<file path="src/rtl/rf_write_scheduler.sv">
// rf_write_scheduler
//   Merges two writeback streams (A: ALU, B: load) into a single register-file
//   write port. Each requester has its own QD-deep FIFO; one head entry is
//   popped per cycle using round-robin arbitration when both heads are valid.
//   Popped entries drive a registered write port; writes to x0 are dropped.
//   A combinational hazard query reports any queued or in-flight write.
//
// Ports
//   clk, rst_n                    clock, async active-low reset
//   a_valid/a_ready/a_addr/a_data requester A push handshake and payload
//   b_valid/b_ready/b_addr/b_data requester B push handshake and payload
//   q_addr1/q_addr2, q_hit1/q_hit2 hazard query addresses and results
//   rf_we/rf_waddr/rf_wdata       registered register-file write port
//   idle                          both FIFOs empty and no write in flight
//
// Configuration
//   RF_SCHED_STATS_EN: adds grant_cnt_a / grant_cnt_b saturating 16-bit
//   per-port grant counters (x0 discards included).
module rf_write_scheduler #(
  parameter int unsigned DW = 64,
  parameter int unsigned AW = 5,
  parameter int unsigned QD = 2
) (
  input  logic          clk,
  input  logic          rst_n,
  input  logic          a_valid,
  output logic          a_ready,
  input  logic [AW-1:0] a_addr,
  input  logic [DW-1:0] a_data,
  input  logic          b_valid,
  output logic          b_ready,
  input  logic [AW-1:0] b_addr,
  input  logic [DW-1:0] b_data,
  input  logic [AW-1:0] q_addr1,
  input  logic [AW-1:0] q_addr2,
  output logic          q_hit1,
  output logic          q_hit2,
  output logic          rf_we,
  output logic [AW-1:0] rf_waddr,
  output logic [DW-1:0] rf_wdata,
  output logic          idle
`ifdef RF_SCHED_STATS_EN
  ,
  output logic [15:0]   grant_cnt_a,
  output logic [15:0]   grant_cnt_b
`endif
);

  localparam int unsigned PW = (QD > 1) ? $clog2(QD) : 1;
  localparam int unsigned CW = $clog2(QD + 1);

  typedef enum logic {
    PORT_A = 1'b0,
    PORT_B = 1'b1
  } port_e;

  // Index 0 = requester A, index 1 = requester B.
  logic [1:0]    in_valid;
  logic [AW-1:0] in_addr [2];
  logic [DW-1:0] in_data [2];

  logic [CW-1:0] cnt    [2];
  logic [PW-1:0] wr_ptr [2];
  logic [PW-1:0] rd_ptr [2];
  logic [AW-1:0] mem_addr [2][QD];
  logic [DW-1:0] mem_data [2][QD];

  logic [1:0]    ready;
  logic [1:0]    nonempty;
  logic [1:0]    push;
  logic [1:0]    grant;
  logic          pop_any;
  logic          pop_sel;
  logic [AW-1:0] head_addr;
  logic [DW-1:0] head_data;
  port_e         last_q;

  logic [PW-1:0] slot_off   [2][QD];
  logic          slot_valid [2][QD];

  always_comb begin
    in_valid   = {b_valid, a_valid};
    in_addr[0] = a_addr;
    in_addr[1] = b_addr;
    in_data[0] = a_data;
    in_data[1] = b_data;
  end

  // Handshake and round-robin arbitration. A full FIFO stays not-ready even
  // when it is popped this cycle.
  always_comb begin
    for (int unsigned p = 0; p < 2; p++) begin
      ready[p]    = (cnt[p] != CW'(QD));
      nonempty[p] = (cnt[p] != '0);
      push[p]     = in_valid[p] && ready[p];
    end
    grant[0]  = nonempty[0] && (!nonempty[1] || (last_q == PORT_B));
    grant[1]  = nonempty[1] && (!nonempty[0] || (last_q == PORT_A));
    pop_any   = |grant;
    pop_sel   = grant[1];
    head_addr = mem_addr[pop_sel][rd_ptr[pop_sel]];
    head_data = mem_data[pop_sel][rd_ptr[pop_sel]];
  end

  assign a_ready = ready[0];
  assign b_ready = ready[1];

  // State, pointers and the registered write port.
  always_ff @(posedge clk or negedge rst_n) begin
    if (!rst_n) begin
      for (int unsigned p = 0; p < 2; p++) begin
        cnt[p]    <= '0;
        wr_ptr[p] <= '0;
        rd_ptr[p] <= '0;
      end
      last_q   <= PORT_B;
      rf_we    <= 1'b0;
      rf_waddr <= '0;
      rf_wdata <= '0;
    end else begin
      for (int unsigned p = 0; p < 2; p++) begin
        if (push[p])  wr_ptr[p] <= wr_ptr[p] + 1'b1;
        if (grant[p]) rd_ptr[p] <= rd_ptr[p] + 1'b1;
        cnt[p] <= cnt[p] + CW'(push[p]) - CW'(grant[p]);
      end
      if (pop_any) last_q <= grant[0] ? PORT_A : PORT_B;
      rf_we <= pop_any && (head_addr != '0);
      if (pop_any && (head_addr != '0)) begin
        rf_waddr <= head_addr;
        rf_wdata <= head_data;
      end
    end
  end

  // FIFO storage needs no reset; occupancy counts define validity.
  always_ff @(posedge clk) begin
    for (int unsigned p = 0; p < 2; p++) begin
      if (push[p]) begin
        mem_addr[p][wr_ptr[p]] <= in_addr[p];
        mem_data[p][wr_ptr[p]] <= in_data[p];
      end
    end
  end

  // A slot is live when its distance from the read pointer (mod QD) is
  // below the occupancy count.
  always_comb begin
    for (int unsigned p = 0; p < 2; p++) begin
      for (int unsigned j = 0; j < QD; j++) begin
        slot_off[p][j]   = PW'(j) - rd_ptr[p];
        slot_valid[p][j] = (CW'(slot_off[p][j]) < cnt[p]);
      end
    end
  end

  always_comb begin
    q_hit1 = 1'b0;
    q_hit2 = 1'b0;
    for (int unsigned p = 0; p < 2; p++) begin
      for (int unsigned j = 0; j < QD; j++) begin
        if (slot_valid[p][j] && (mem_addr[p][j] == q_addr1)) q_hit1 = 1'b1;
        if (slot_valid[p][j] && (mem_addr[p][j] == q_addr2)) q_hit2 = 1'b1;
      end
    end
    if (rf_we && (rf_waddr == q_addr1)) q_hit1 = 1'b1;
    if (rf_we && (rf_waddr == q_addr2)) q_hit2 = 1'b1;
    if (q_addr1 == '0) q_hit1 = 1'b0;
    if (q_addr2 == '0) q_hit2 = 1'b0;
  end

  assign idle = (cnt[0] == '0) && (cnt[1] == '0) && !rf_we;

`ifdef RF_SCHED_STATS_EN
  always_ff @(posedge clk or negedge rst_n) begin
    if (!rst_n) begin
      grant_cnt_a <= '0;
      grant_cnt_b <= '0;
    end else begin
      if (grant[0] && (grant_cnt_a != '1)) grant_cnt_a <= grant_cnt_a + 16'd1;
      if (grant[1] && (grant_cnt_b != '1)) grant_cnt_b <= grant_cnt_b + 16'd1;
    end
  end
`endif

endmodule

</file>
<file path="config.mk">
export PLATFORM = asap7
export DESIGN_NAME = rf_write_scheduler
export DESIGN_NICKNAME = d
export VERILOG_FILES = /design/src/rtl/rf_write_scheduler.sv
export SDC_FILE = /design/constraint.sdc
export NUM_CORES = 1
export LEC_CHECK = 0
export ABC_AREA = 1
export BUFFER_PORTS_ARGS = -buffer_cell BUFx4_ASAP7_75t_R
export CORE_MARGIN = 1.5
export CORE_UTILIZATION = 45
export CORNER = WC
export DETAILED_ROUTE_END_ITERATION = 16
export MAX_ROUTING_LAYER = M5
export PLACE_DENSITY = 0.71
export SLEW_MARGIN = 20
export SYNTH_ARGS = -nofsm -noshare
export SYNTH_HDL_FRONTEND = slang
export SYNTH_SLANG_ARGS = --single-unit
export TNS_END_PERCENT = 1
</file>
<file path="constraint.sdc">
# times in ps, capacitances in fF
create_clock -name clk -period 1120 [get_ports clk]
set_input_delay 224 -clock clk [delete_from_list [all_inputs] [get_ports clk]]
set_output_delay 224 -clock clk [all_outputs]
set_load 1 [all_outputs]
</file>
<file path="asap7_excerpts/config.mk">
# Excerpt of asap7/config.mk
# A value set with ?= is a default, which the design's own settings replace.
export DONT_USE_CELLS          = *x1p*_ASAP7* *xp*_ASAP7*
export DONT_USE_CELLS          += SDF* ICG*
export PLACE_DENSITY ?= 0.60
export MIN_ROUTING_LAYER       ?= M2
export MIN_CLK_ROUTING_LAYER   ?= M4
export MAX_ROUTING_LAYER       ?= M7
</file>
<file path="asap7_excerpts/tech.lef">
# Excerpt of asap7/lef/asap7_tech_1x_201209.lef
LAYER M1
  TYPE ROUTING ;
  DIRECTION VERTICAL ;
  PITCH 0.036 ;
  WIDTH 0.018 ;
END M1
LAYER M2
  TYPE ROUTING ;
  DIRECTION HORIZONTAL ;
  WIDTH 0.018 ;
  PITCH 0.045 0.036 ;
END M2
LAYER M3
  TYPE ROUTING ;
  DIRECTION VERTICAL ;
  PITCH 0.036 ;
  WIDTH 0.018 ;
END M3
LAYER M4
  TYPE ROUTING ;
  DIRECTION HORIZONTAL ;
  PITCH 0.048 ;
  WIDTH 0.024 ;
END M4
LAYER M5
  TYPE ROUTING ;
  DIRECTION VERTICAL ;
  PITCH 0.048 ;
  WIDTH 0.024 ;
END M5
LAYER M6
  TYPE ROUTING ;
  DIRECTION HORIZONTAL ;
  PITCH 0.064 ;
  WIDTH 0.032 ;
END M6
LAYER M7
  TYPE ROUTING ;
  DIRECTION VERTICAL ;
  PITCH 0.064 ;
  WIDTH 0.032 ;
  TYPE ROUTING ;
  DIRECTION VERTICAL ;
END M7
# Excerpt of asap7/lef/asap7sc7p5t_28_R_1x_220121a.lef
SITE asap7sc7p5t
  CLASS CORE ;
  SIZE 0.054 BY 0.270 ;
END asap7sc7p5t
</file>
<file path="asap7_excerpts/setRC.tcl">
# Excerpt of asap7/setRC.tcl
# kohm/um and fF/um, for estimates until the routed wires are extracted.
set_layer_rc -layer M2 -resistance 4.62311E-02 -capacitance 1.84542E-01
set_layer_rc -layer M3 -resistance 3.63251E-02 -capacitance 1.53955E-01
set_layer_rc -layer M4 -resistance 2.03083E-02 -capacitance 1.89434E-01
set_layer_rc -layer M5 -resistance 1.93005E-02 -capacitance 1.71593E-01
set_layer_rc -layer M6 -resistance 1.18619E-02 -capacitance 1.76146E-01
set_layer_rc -layer M7 -resistance 1.25311E-02 -capacitance 1.47030E-01
set_wire_rc -signal -resistance 3.23151E-02 -capacitance 1.73323E-01
set_wire_rc -clock -resistance 5.13971E-02 -capacitance 1.44549E-01
</file>
<file path="asap7_excerpts/cells.lib">
/* Parts of the Liberty data used for synthesis and timing (excerpt, values as in the source).
   Cells: for some kinds of gate, the type with the most total area after synthesis of the first
   run. It also covers part of the worst setup path after synthesis of the first run. Delay tables
   are given for some arcs of that path, cut to the rows and columns near its slews and loads. Where
   several tables fit an arc's edges, the slowest sets its delay; tables that set no delay on this
   path are left out. The other tables are samples, cut to their first index points. Units and
   nominal conditions, the same in each file, are given once. Other cells, attributes and tables are
   omitted. */
/* asap7/lib/NLDM/asap7sc7p5t_AO_RVT_SS_nldm_211120.lib.gz */
library (asap7sc7p5t_AO_RVT_SS_nldm_211120) {
  delay_model : table_lookup;
  capacitive_load_unit (1,ff);
  leakage_power_unit : "1pW";
  time_unit : "1ps";
  voltage_unit : "1V";
  input_threshold_pct_fall : 50;
  input_threshold_pct_rise : 50;
  nom_temperature : 100;
  nom_voltage : 0.63;
  output_threshold_pct_fall : 50;
  output_threshold_pct_rise : 50;
  slew_lower_threshold_pct_fall : 10;
  slew_lower_threshold_pct_rise : 10;
  slew_upper_threshold_pct_fall : 90;
  slew_upper_threshold_pct_rise : 90;
  operating_conditions (PVT_0P63V_100C) {
    process : 1;
    temperature : 100;
    voltage : 0.63;
  }
  lu_table_template (delay_template_7x7_x1) {
    variable_1 : input_net_transition;
    variable_2 : total_output_net_capacitance;
  }
  cell (AO21x1_ASAP7_75t_R) {
    area : 0.08748;
    leakage_power () {
      value : 1595.57;
    }
    pin (Y) {
      direction : output;
      function : "(A1 * A2) + (B)";
    }
    pin (A1) {
      direction : input;
      capacitance : 0.514506;
    }
    pin (A2) {
      direction : input;
      capacitance : 0.528252;
    }
    pin (B) {
      direction : input;
      capacitance : 0.529141;
    }
  }
  cell (AOI21x1_ASAP7_75t_R) {
    area : 0.11664;
    pin (Y) {
      direction : output;
      function : "(!A1 * !B) + (!A2 * !B)";
      timing () {
        related_pin : "A2";
        timing_sense : negative_unate;
        timing_type : combinational;
        cell_rise (delay_template_7x7_x1) {
          index_1 ("10, 20");
          index_2 ("0.36, 0.72, 1.44");
          values ( \
            "13.9075, 16.2542, 20.8773", \
            "16.424, 18.8221, 23.4439" \
          );
        }
      }
    }
    pin (A1) {
      direction : input;
      capacitance : 1.02945;
    }
    pin (A2) {
      direction : input;
      capacitance : 0.885352;
    }
    pin (B) {
      direction : input;
      capacitance : 1.06635;
    }
  }
}
/* asap7/lib/NLDM/asap7sc7p5t_INVBUF_RVT_SS_nldm_220122.lib.gz */
library (asap7sc7p5t_INVBUF_RVT_SS_nldm_211120) {
  lu_table_template (delay_template_7x7_x1) {
    variable_1 : input_net_transition;
    variable_2 : total_output_net_capacitance;
  }
  cell (BUFx2_ASAP7_75t_R) {
    area : 0.0729;
    pin (Y) {
      direction : output;
      function : "A";
      timing () {
        related_pin : "A";
        timing_sense : positive_unate;
        timing_type : combinational;
        cell_rise (delay_template_7x7_x1) {
          index_1 ("5, 10");
          index_2 ("1.44, 2.88, 5.76");
          values ( \
            "24.4071, 29.7048, 39.3654", \
            "26.3042, 31.6256, 41.1868" \
          );
        }
      }
    }
    pin (A) {
      direction : input;
      capacitance : 0.5065;
    }
  }
}
/* asap7/lib/NLDM/asap7sc7p5t_OA_RVT_SS_nldm_211120.lib.gz */
library (asap7sc7p5t_OA_RVT_SS_nldm_211120) {
  lu_table_template (delay_template_7x7_x1) {
    variable_1 : input_net_transition;
    variable_2 : total_output_net_capacitance;
  }
  cell (OA21x2_ASAP7_75t_R) {
    area : 0.10206;
    leakage_power () {
      value : 2495.68;
    }
    pin (Y) {
      direction : output;
      function : "(A1 * B) + (A2 * B)";
    }
    pin (A1) {
      direction : input;
      capacitance : 0.513005;
    }
    pin (A2) {
      direction : input;
      capacitance : 0.542924;
    }
    pin (B) {
      direction : input;
      capacitance : 0.531608;
    }
  }
  cell (OAI22x1_ASAP7_75t_R) {
    area : 0.1458;
    pin (Y) {
      direction : output;
      function : "(!A1 * !A2) + (!B1 * !B2)";
      timing () {
        related_pin : "B2";
        timing_sense : negative_unate;
        timing_type : combinational;
        when : "(A1 * A2 * !B1)";
        cell_rise (delay_template_7x7_x1) {
          index_1 ("10, 20, 40");
          index_2 ("0.72, 1.44, 2.88");
          values ( \
            "18.9897, 23.6786, 32.9529", \
            "21.9911, 26.6105, 35.9896", \
            "27.8868, 33.1101, 42.398" \
          );
        }
      }
    }
    pin (A1) {
      direction : input;
      capacitance : 0.986373;
    }
    pin (A2) {
      direction : input;
      capacitance : 1.12479;
    }
    pin (B1) {
      direction : input;
      capacitance : 0.900174;
    }
    pin (B2) {
      direction : input;
      capacitance : 1.03847;
    }
  }
}
/* asap7/lib/NLDM/asap7sc7p5t_SEQ_RVT_SS_nldm_220123.lib */
library (asap7sc7p5t_SEQ_RVT_SS_nldm_220123) {
  power_lut_template (passive_power_template_7x1) {
    variable_1 : input_transition_time;
  }
  cell (DFFHQNx1_ASAP7_75t_R) {
    area : 0.2916;
    leakage_power () {
      value : 3148.24;
    }
    pin (QN) {
      direction : output;
      function : "IQN";
    }
    pin (CLK) {
      direction : input;
      capacitance : 0.446638;
      internal_power () {
        when : "(!D * !QN)";
        fall_power (passive_power_template_7x1) {
          index_1 ("5, 10");
          values ( \
            "0.451302, 0.449199" \
          );
        }
      }
    }
    pin (D) {
      direction : input;
      capacitance : 0.524726;
    }
    ff (IQN,IQNN) {
      clocked_on : "CLK";
      next_state : "!D";
    }
  }
}
/* asap7/lib/NLDM/asap7sc7p5t_SIMPLE_RVT_SS_nldm_211120.lib.gz */
library (asap7sc7p5t_SIMPLE_RVT_SS_nldm_211120) {
  lu_table_template (delay_template_7x7_x1) {
    variable_1 : input_net_transition;
    variable_2 : total_output_net_capacitance;
  }
  cell (NAND2x1_ASAP7_75t_R) {
    area : 0.08748;
    leakage_power () {
      value : 1019.9;
    }
    pin (Y) {
      direction : output;
      function : "(!A) + (!B)";
    }
    pin (A) {
      direction : input;
      capacitance : 0.924899;
    }
    pin (B) {
      direction : input;
      capacitance : 0.924444;
    }
  }
  cell (NOR2x1_ASAP7_75t_R) {
    area : 0.08748;
    pin (Y) {
      direction : output;
      function : "(!A * !B)";
      timing () {
        related_pin : "B";
        timing_sense : negative_unate;
        timing_type : combinational;
        cell_fall (delay_template_7x7_x1) {
          index_1 ("10, 20, 40");
          index_2 ("0.72, 1.44");
          values ( \
            "11.8605, 15.5936", \
            "15.4593, 19.281", \
            "20.5977, 25.8017" \
          );
        }
      }
    }
    pin (A) {
      direction : input;
      capacitance : 0.940205;
    }
    pin (B) {
      direction : input;
      capacitance : 0.955654;
    }
  }
  cell (OR4x1_ASAP7_75t_R) {
    area : 0.10206;
    pin (Y) {
      direction : output;
      function : "(A) + (B) + (C) + (D)";
      timing () {
        related_pin : "D";
        timing_sense : positive_unate;
        timing_type : combinational;
        cell_fall (delay_template_7x7_x1) {
          index_1 ("5, 10, 20");
          index_2 ("0.72, 1.44, 2.88");
          values ( \
            "56.8821, 63.1783, 73.3117", \
            "57.9101, 64.2198, 74.318", \
            "59.705, 66.0229, 76.118" \
          );
        }
      }
    }
    pin (A) {
      direction : input;
      capacitance : 0.553988;
    }
    pin (B) {
      direction : input;
      capacitance : 0.50988;
    }
    pin (C) {
      direction : input;
      capacitance : 0.505853;
    }
    pin (D) {
      direction : input;
      capacitance : 0.524946;
    }
  }
  cell (XNOR2x2_ASAP7_75t_R) {
    area : 0.16038;
    pin (Y) {
      direction : output;
      function : "(A * B) + (!A * !B)";
      timing () {
        related_pin : "B";
        timing_sense : negative_unate;
        timing_type : combinational;
        when : "!A";
        cell_fall (delay_template_7x7_x1) {
          index_1 ("10, 20, 40");
          index_2 ("1.44, 2.88");
          values ( \
            "52.9318, 58.5412", \
            "55.9515, 61.5495", \
            "61.3654, 66.9726" \
          );
        }
      }
    }
    pin (A) {
      direction : input;
      capacitance : 0.902191;
    }
    pin (B) {
      direction : input;
      capacitance : 0.858791;
    }
  }
}
</file>
**Cells and area after synthesis of the first run, for the excerpt's cell types**

Instances and area:

| library cell | count | area of all instances (um^2) |
|---|---|---|
| DFFHQNx1 | 276 | 80.482 |
| NAND2x1 | 419 | 36.654 |
| AO21x1 | 290 | 25.369 |
| OA21x2 | 193 | 19.698 |
| NOR2x1 | 156 | 13.647 |
| BUFx2 | 124 | 9.040 |
| XNOR2x2 | 7 | 1.123 |
| AOI21x1 | 5 | 0.583 |
| OR4x1 | 4 | 0.408 |
| OAI22x1 | 2 | 0.292 |
| other types (25) | 532 | 67.826 |
| all cells | 2008 | 255.121 |

**Cell delays on the worst setup path before layout of the first run**

No wires, ideal clock.

- Kind: input -> output
- Arrival at the input port: 224.0 ps

Arc by arc:

| library cell | arc | edge in and out | input transition (ps) | fanout | load capacitance (fF) | cell delay (ps) |
|---|---|---|---|---|---|---|
| BUFx2 | A -> Y | rise -> rise | 0.0 | 6 | 4.62 | 33.7 |
| XNOR2x2 | B -> Y | rise -> fall | 38.5 | 1 | 0.52 | 57.4 |
| OR4x1 | D -> Y | fall -> fall | 15.1 | 1 | 1.03 | 61.5 |
| OAI22x1 | B2 -> Y | fall -> rise | 25.7 | 1 | 0.96 | 25.2 |
| NOR2x1 | B -> Y | rise -> fall | 34.9 | 1 | 0.88 | 20.4 |
| AOI21x1 | A2 -> Y | fall -> rise | 19.7 | 1 | 1.00 | 20.6 |

- Arrival time: 442.8 ps
- Data required time: 896.0 ps
- Slack: 453.2 ps

==> flow_summary_export.csv, run 1 <==
group,metric,value,unit
synthesis,synth_ff_type,"DFFHQNx1_ASAP7_75t_R",
worst_setup_path,timing.critical_path.from_type,"register",
worst_setup_path,end_kind,"register",
timing,tightest_slew,248,ps
timing,final-setup-viol-count,0,
worst_setup_path,cp_cell_sequence,"NAND2x2, OAI21x1, BUFx5, BUFx5, OAI21x1, NAND2x1, NAND2x1, NAND3x1, OAI21x1, BUFx3, NAND2x1, NAND2x1",
status,outcome,"finished, final reports clean",
final_layout,numnets_final,2384,
timing,maxSlewHeadroom,0.224,
floorplan,die-height,26.8,um
detailed_routing,first_iter_violations,395,
clocking,cts_made_buffers,22,
detailed_routing,drc,0,
clocking,cts.htree.levels,1,
worst_setup_path,cp_slowest_stage_delay,127,ps
timing,period_minus_slack,845,ps
synthesis,synthCells,2008,
floorplan,row_cnt,87,
worst_setup_path,path_buf_inv,3,
synthesis,yosys_register_bits,355,
worst_setup_path,worst_path_most_repeated_cell,"NAND2x1_ASAP7_75t_R",
run,max_cap_violations,0,
final_layout,layout-area-overhead-vs-synth,13.5,%
detailed_routing,post_drt_via_cell_ratio,7.36,
final_layout,post_route_cells_drive_above_1_share,0.247,
floorplan,design.portCount,227,
detailed_routing,final_antenna_net_count,0,
min_path,hold_class,"register to register",
synthesis,syn-cell-area,255,um^2
timing,timing.clock.skew,13.3,ps
global_routing,first_pass_grt_wire_length,8.99,mm
detailed_routing,wirelength,5.87,mm
floorplan,start_util,0.457,
synthesis,yosysUniqueCellTypes,35,
worst_setup_path,critical_path.top_delay_family,"buffers and inverters",
global_routing,grt_start_max_net_pins,83,
placement,buffer_ports.inserted,226,
floorplan,die_w,26.8,um
timing,setup-tns-final,0,ps
clocking,hold_buffers,0,
clocking,cts.sinks,355,
clocking,clk_latency,132,ps
final_layout,num_antenna_cells,0,
clocking,cts.path.max_buffers,3,
clocking,root_driver,"BUFx8_ASAP7_75t_R",
clocking,path_clk_slew,23,ps
detailed_routing,drt-pass1-iter-count,4,
synthesis,ys_async_sr_fraction,0.223,
global_routing,global_route_usage_sum,0.125,
worst_setup_path,critical_path_peak_fanout,61,
timing,final_report_hold_violation_count,0,
timing,report.final.slew_viol_count,0,
floorplan,floorplan.core_area,558,um^2
synthesis,synth.avg_cell_area,0.127,um^2
global_routing,first_global_vias,16186,
clocking,cts.repair_timing.setup_buffer_count,0,
worst_setup_path,critical_path.slowest_cell,"DFFASRHQNx1_ASAP7_75t_R",
worst_setup_path,critical_path_required,1213,ps
final_layout,mostFrequentLayoutCell,"NAND2x1_ASAP7_75t_R",
placement,routabilityCongestion,0.612,
detailed_routing,total_vias_in_the_final_route,17820,
synthesis,synth.yosys.seq_area_share,0.433,
clocking,postCtsResizedCells,0,
worst_setup_path,category_of_the_most_critical_setup_path,"register to register",
detailed_routing,drt-wirelength-per-cell,2.42,um
global_routing,grt-ovfl-total,0,
floorplan,dieArea,719,um^2
worst_setup_path,worst_endpoint_data_arrival_time,938,ps
placement,dpl.hpwl,3.97,mm
timing,timing.fmax,1180,MHz
timing,grt_setup_unrepaired,"no",
timing,final.period_utilization,0.755,
clocking,tritoncts_clock_tree,"done",
final_layout,most-common-layout-cells,"NAND2x1_ASAP7_75t_R (419), AO21x1_ASAP7_75t_R (290), DFFHQNx1_ASAP7_75t_R (276)",
synthesis,yosysWarningCount,1,
==> sequential cells by signal, indices dropped and copies added, names as in the netlist <==
signal,count
rf_wdata,64
wr_ptr,2
rf_we,1
last_q,1
mem_data,256
rf_waddr,5
mem_addr,20
rd_ptr,2
cnt,4
==> worst paths after layout <==
kind,start,endpoint,slack [ps],cells past startpoint
worst max-delay path,cnt[0],rf_wdata[44],275,12
worst min-delay path,mem_data[1][22],mem_data[1][22],97,2
worst max register to register,cnt[0],rf_wdata[44],275,12
worst min register to register,mem_data[1][22],mem_data[1][22],97,2
max in group asynchronous,rst_n,last_q,741,2
min in group asynchronous,rst_n,rf_wdata[38],130,1
==> worst register-to-register path, delay by kind of cell, from the launching register on <==
family	cells	stage delay (ps)
AND/OR/NAND/NOR	6	243
flip-flops	1	127
AO/OA/AOI/OAI	3	133
buffers and inverters	3	303
==> through the flow <==
step	std cells	instance area (um^2)	utilization	setup WS, ps	hold WS [ps]
floorplan	2086	259	-	453	94.8
global placement	2373	278	0.499	263	96.7
detailed placement	2377	279	0.500	247	96.6
CTS	2417	288	0.516	244	97.3
global route	2422	290	0.519	233	99.0
finish	2422	290	0.519	275	97.1
==> logic make-up after synthesis <==
logic type,share of synthesized area
AND/OR/NAND/NOR,0.262
AO/OA/AOI/OAI,0.208
flip-flops,0.433
buffers and inverters,0.0748
XOR/XNOR,0.0220
other,0.000171
==> cell usage after synthesis (all sizes together), types with 2 or more instances <==
| library cell | instances | share of area |
|---|---|---|
| AND3 | 133 | 0.046 |
| AND2 | 4 | 0.0014 |
| NAND3 | 5 | 0.0031 |
| OA21 | 193 | 0.077 |
| OA211 | 3 | 0.0014 |
| OAI22 | 2 | 0.0011 |
| AOI221 | 4 | 0.0032 |
| XNOR2 | 7 | 0.0044 |
| INV | 184 | 0.032 |
| DFFHQN | 276 | 0.32 |
| AOI22 | 3 | 0.0017 |
| AO22 | 11 | 0.0057 |
| AO221 | 2 | 0.0011 |
| NAND2 | 434 | 0.15 |
| BUF | 141 | 0.043 |
| AOI21 | 5 | 0.0023 |
| OR3 | 4 | 0.0014 |
| OAI21 | 31 | 0.014 |
| NOR2 | 156 | 0.053 |
| XOR2 | 28 | 0.018 |
| OR4 | 4 | 0.0016 |
| AO21 | 290 | 0.099 |
| AND5 | 5 | 0.0023 |
| DFFASRHQN | 79 | 0.12 |
==> layer usage <==
metal	global-route usage	share of wire	wire [um]	up-vias
M5	0.0212	0.035	208	0
M3	0.193	0.48	2830	978
M1	-	-	-	6826
M4	0.0196	0.084	494	172
M6	-	0	0	0
M7	-	0	0	-
M2	0.231	0.40	2330	9844
==> final cells by class <==
cell class | count | area, um^2
Clock buffer | 30 | 8.38
Tie cell | 79 | 3.46
Multi-Input combinational cell | 1327 | 126
Timing Repair Buffer | 263 | 27.7
Inverter | 184 | 8.09
Tap cell | 174 | 5.07
Clock inverter | 10 | 0.948
Fill cell | 2867 | 268
Sequential cell | 355 | 110
Power of run 1 is not shown: default switching activity piles up to over one toggle a cycle in this logic, so the estimate is an artifact.
==> run 2: changes to the inputs <==
Clock period 1120 ps to 800 ps, I/O delays scaled along.
==> flow_summary_export.csv, run 2 (synthesis gave the netlist of run 1 again) <==
group,metric,value,unit
clocking,postCtsResizedCells,0,
detailed_routing,drt-pass1-iter-count,4,
placement,placement.setup.worst_slack,106,ps
floorplan,row_cnt,87,
min_path,hold_class,"primary input to async pin",
timing,timing.fmax,1380,MHz
global_routing,grt-ovfl-total,0,
detailed_routing,final_antenna_net_count,0,
clocking,path_clk_slew,25,ps
final_layout,post_route_cells_drive_above_1_share,0.249,
timing,final-setup-viol-count,0,
worst_setup_path,path_buf_inv,3,
worst_setup_path,critical_path.top_delay_family,"buffers and inverters",
clocking,clk_latency,134,ps
detailed_routing,drt-wirelength-per-cell,2.43,um
final_layout,largest_register_ffs,256,
placement,buffer_ports.inserted,226,
timing,report.final.slew_viol_count,0,
worst_setup_path,cp_cell_sequence,"NAND2x2, INVx2, OAI21x1, OAI21x1, BUFx5, BUFx16f, NOR2x1, AO21x1, NAND2x1, NAND2x1",
clocking,hold_buffers,0,
clocking,cts.htree.levels,1,
worst_setup_path,worst-r2r-cell-count,10,
worst_setup_path,critical_path_peak_fanout,36,
clocking,cts_made_buffers,22,
final_layout,numnets_final,2390,
run,max_cap_violations,0,
global_routing,global_route_usage_sum,0.125,
worst_setup_path,timing.critical_path.from_type,"register",
floorplan,die-height,26.8,um
clocking,tritoncts_clock_tree,"done",
worst_setup_path,category_of_the_most_critical_setup_path,"register to register",
global_routing,grt_start_max_net_pins,85,
final_layout,num_antenna_cells,0,
worst_setup_path,critical_path.slowest_cell,"DFFASRHQNx1_ASAP7_75t_R",
floorplan,start_util,0.457,
worst_setup_path,critical_path.reg2reg.endpoint,"rf_wdata[37]",
final_layout,mostFrequentLayoutCell,"NAND2x1_ASAP7_75t_R",
final_layout,layout-area-overhead-vs-synth,14.2,%
floorplan,die_w,26.8,um
final_layout,area_taken_by_flip_flops_and_latches,110,um^2
worst_setup_path,worst_endpoint_data_arrival_time,816,ps
final_layout,fill_cells,2892,
floorplan,dieArea,719,um^2
clocking,cts.path.max_buffers,3,
floorplan,floorplan.core_area,558,um^2
detailed_routing,first_iter_violations,375,
worst_setup_path,cp_slowest_stage_delay,128,ps
timing,setup-tns-final,0,ps
global_routing,first_global_vias,16348,
clocking,root_driver,"BUFx8_ASAP7_75t_R",
worst_setup_path,critical_path_required,894,ps
worst_setup_path,end_kind,"register",
timing,final.period_utilization,0.903,
floorplan,design.portCount,227,
final_layout,most-common-layout-cells,"NAND2x1_ASAP7_75t_R (419), AO21x1_ASAP7_75t_R (290), DFFHQNx1_ASAP7_75t_R (276)",
timing,maxSlewHeadroom,0.286,
worst_setup_path,r2r_start,"cnt[0]",
timing,timing.clock.skew,14.7,ps
clocking,cts.repair_timing.setup_buffer_count,0,
final_layout,multiInputGateArea,126,um^2
global_routing,first_pass_grt_wire_length,8.96,mm
clocking,cts.sinks,355,
timing,grt_setup_unrepaired,"no",
detailed_routing,wirelength,5.89,mm
detailed_routing,total_vias_in_the_final_route,17798,
timing,postLayoutSetupSlackWorst,77.8,ps
timing,tightest_slew,229,ps
detailed_routing,post_drt_via_cell_ratio,7.33,
placement,dpl.hpwl,3.96,mm
placement,routabilityCongestion,0.640,
timing,final_report_hold_violation_count,0,
detailed_routing,drc,0,
status,outcome,"finished, final reports clean",
timing,period_minus_slack,722,ps
worst_setup_path,r2r_setup_slack,78,ps
==> run 2: cell types whose count changed in the layout (fill, tap and decap cells not counted), sizes merged <==
cell     delta
BUF        +10
CKINVDC     +1
INV         -5
==> run 2: layout make-up <==
cell class,count,area share
tap,174,0.0174
inverter,184,0.0278
multi-input combinational,1327,0.431
clock inverter,6,0.00255
timing repair buffer,269,0.0998
tie,79,0.0119
clock buffer,34,0.0309
sequential,355,0.379
==> run 2: how the worst max path moves through the flow <==
stage / from / endpoint / slack (ps) / cells after the start
floorplan: cnt[0] / rf_wdata[62] / 226 / 13
global placement: cnt[0] / rf_wdata[28] / 118 / 10
detailed placement: cnt[0] / rf_wdata[37] / 106 / 10
CTS: cnt[0] / rf_wdata[31] / 96 / 11
global route: cnt[0] / rf_wdata[34] / 51 / 10
finish: cnt[0] / rf_wdata[37] / 78 / 10
==> run 2: metrics by stage <==
| stage | std cells | area [um^2] | hold WS, ps | utilization |
|---|---|---|---|---|
| final | 2428 | 291 | 55.6 | 0.522 |
| after global routing | 2428 | 291 | 48.5 | 0.522 |
| after CTS | 2421 | 289 | 55.0 | 0.519 |
| after detailed placement | 2381 | 280 | 96.4 | 0.501 |
| after global placement | 2377 | 279 | 96.3 | 0.500 |
| after floorplan | 2086 | 259 | 94.8 | - |
==> run 2: per-layer routing <==
metal / up-vias / wire, um / global-route usage
M4: 168 / 507 / 0.0221
M3: 973 / 2850 / 0.196
M6: 0 / 0 / -
M2: 9819 / 2340 / 0.227
M1: 6838 / - / -
M7: - / 0 / -
M5: 0 / 195 / 0.0203
Power of run 2 is left out for the same reason.
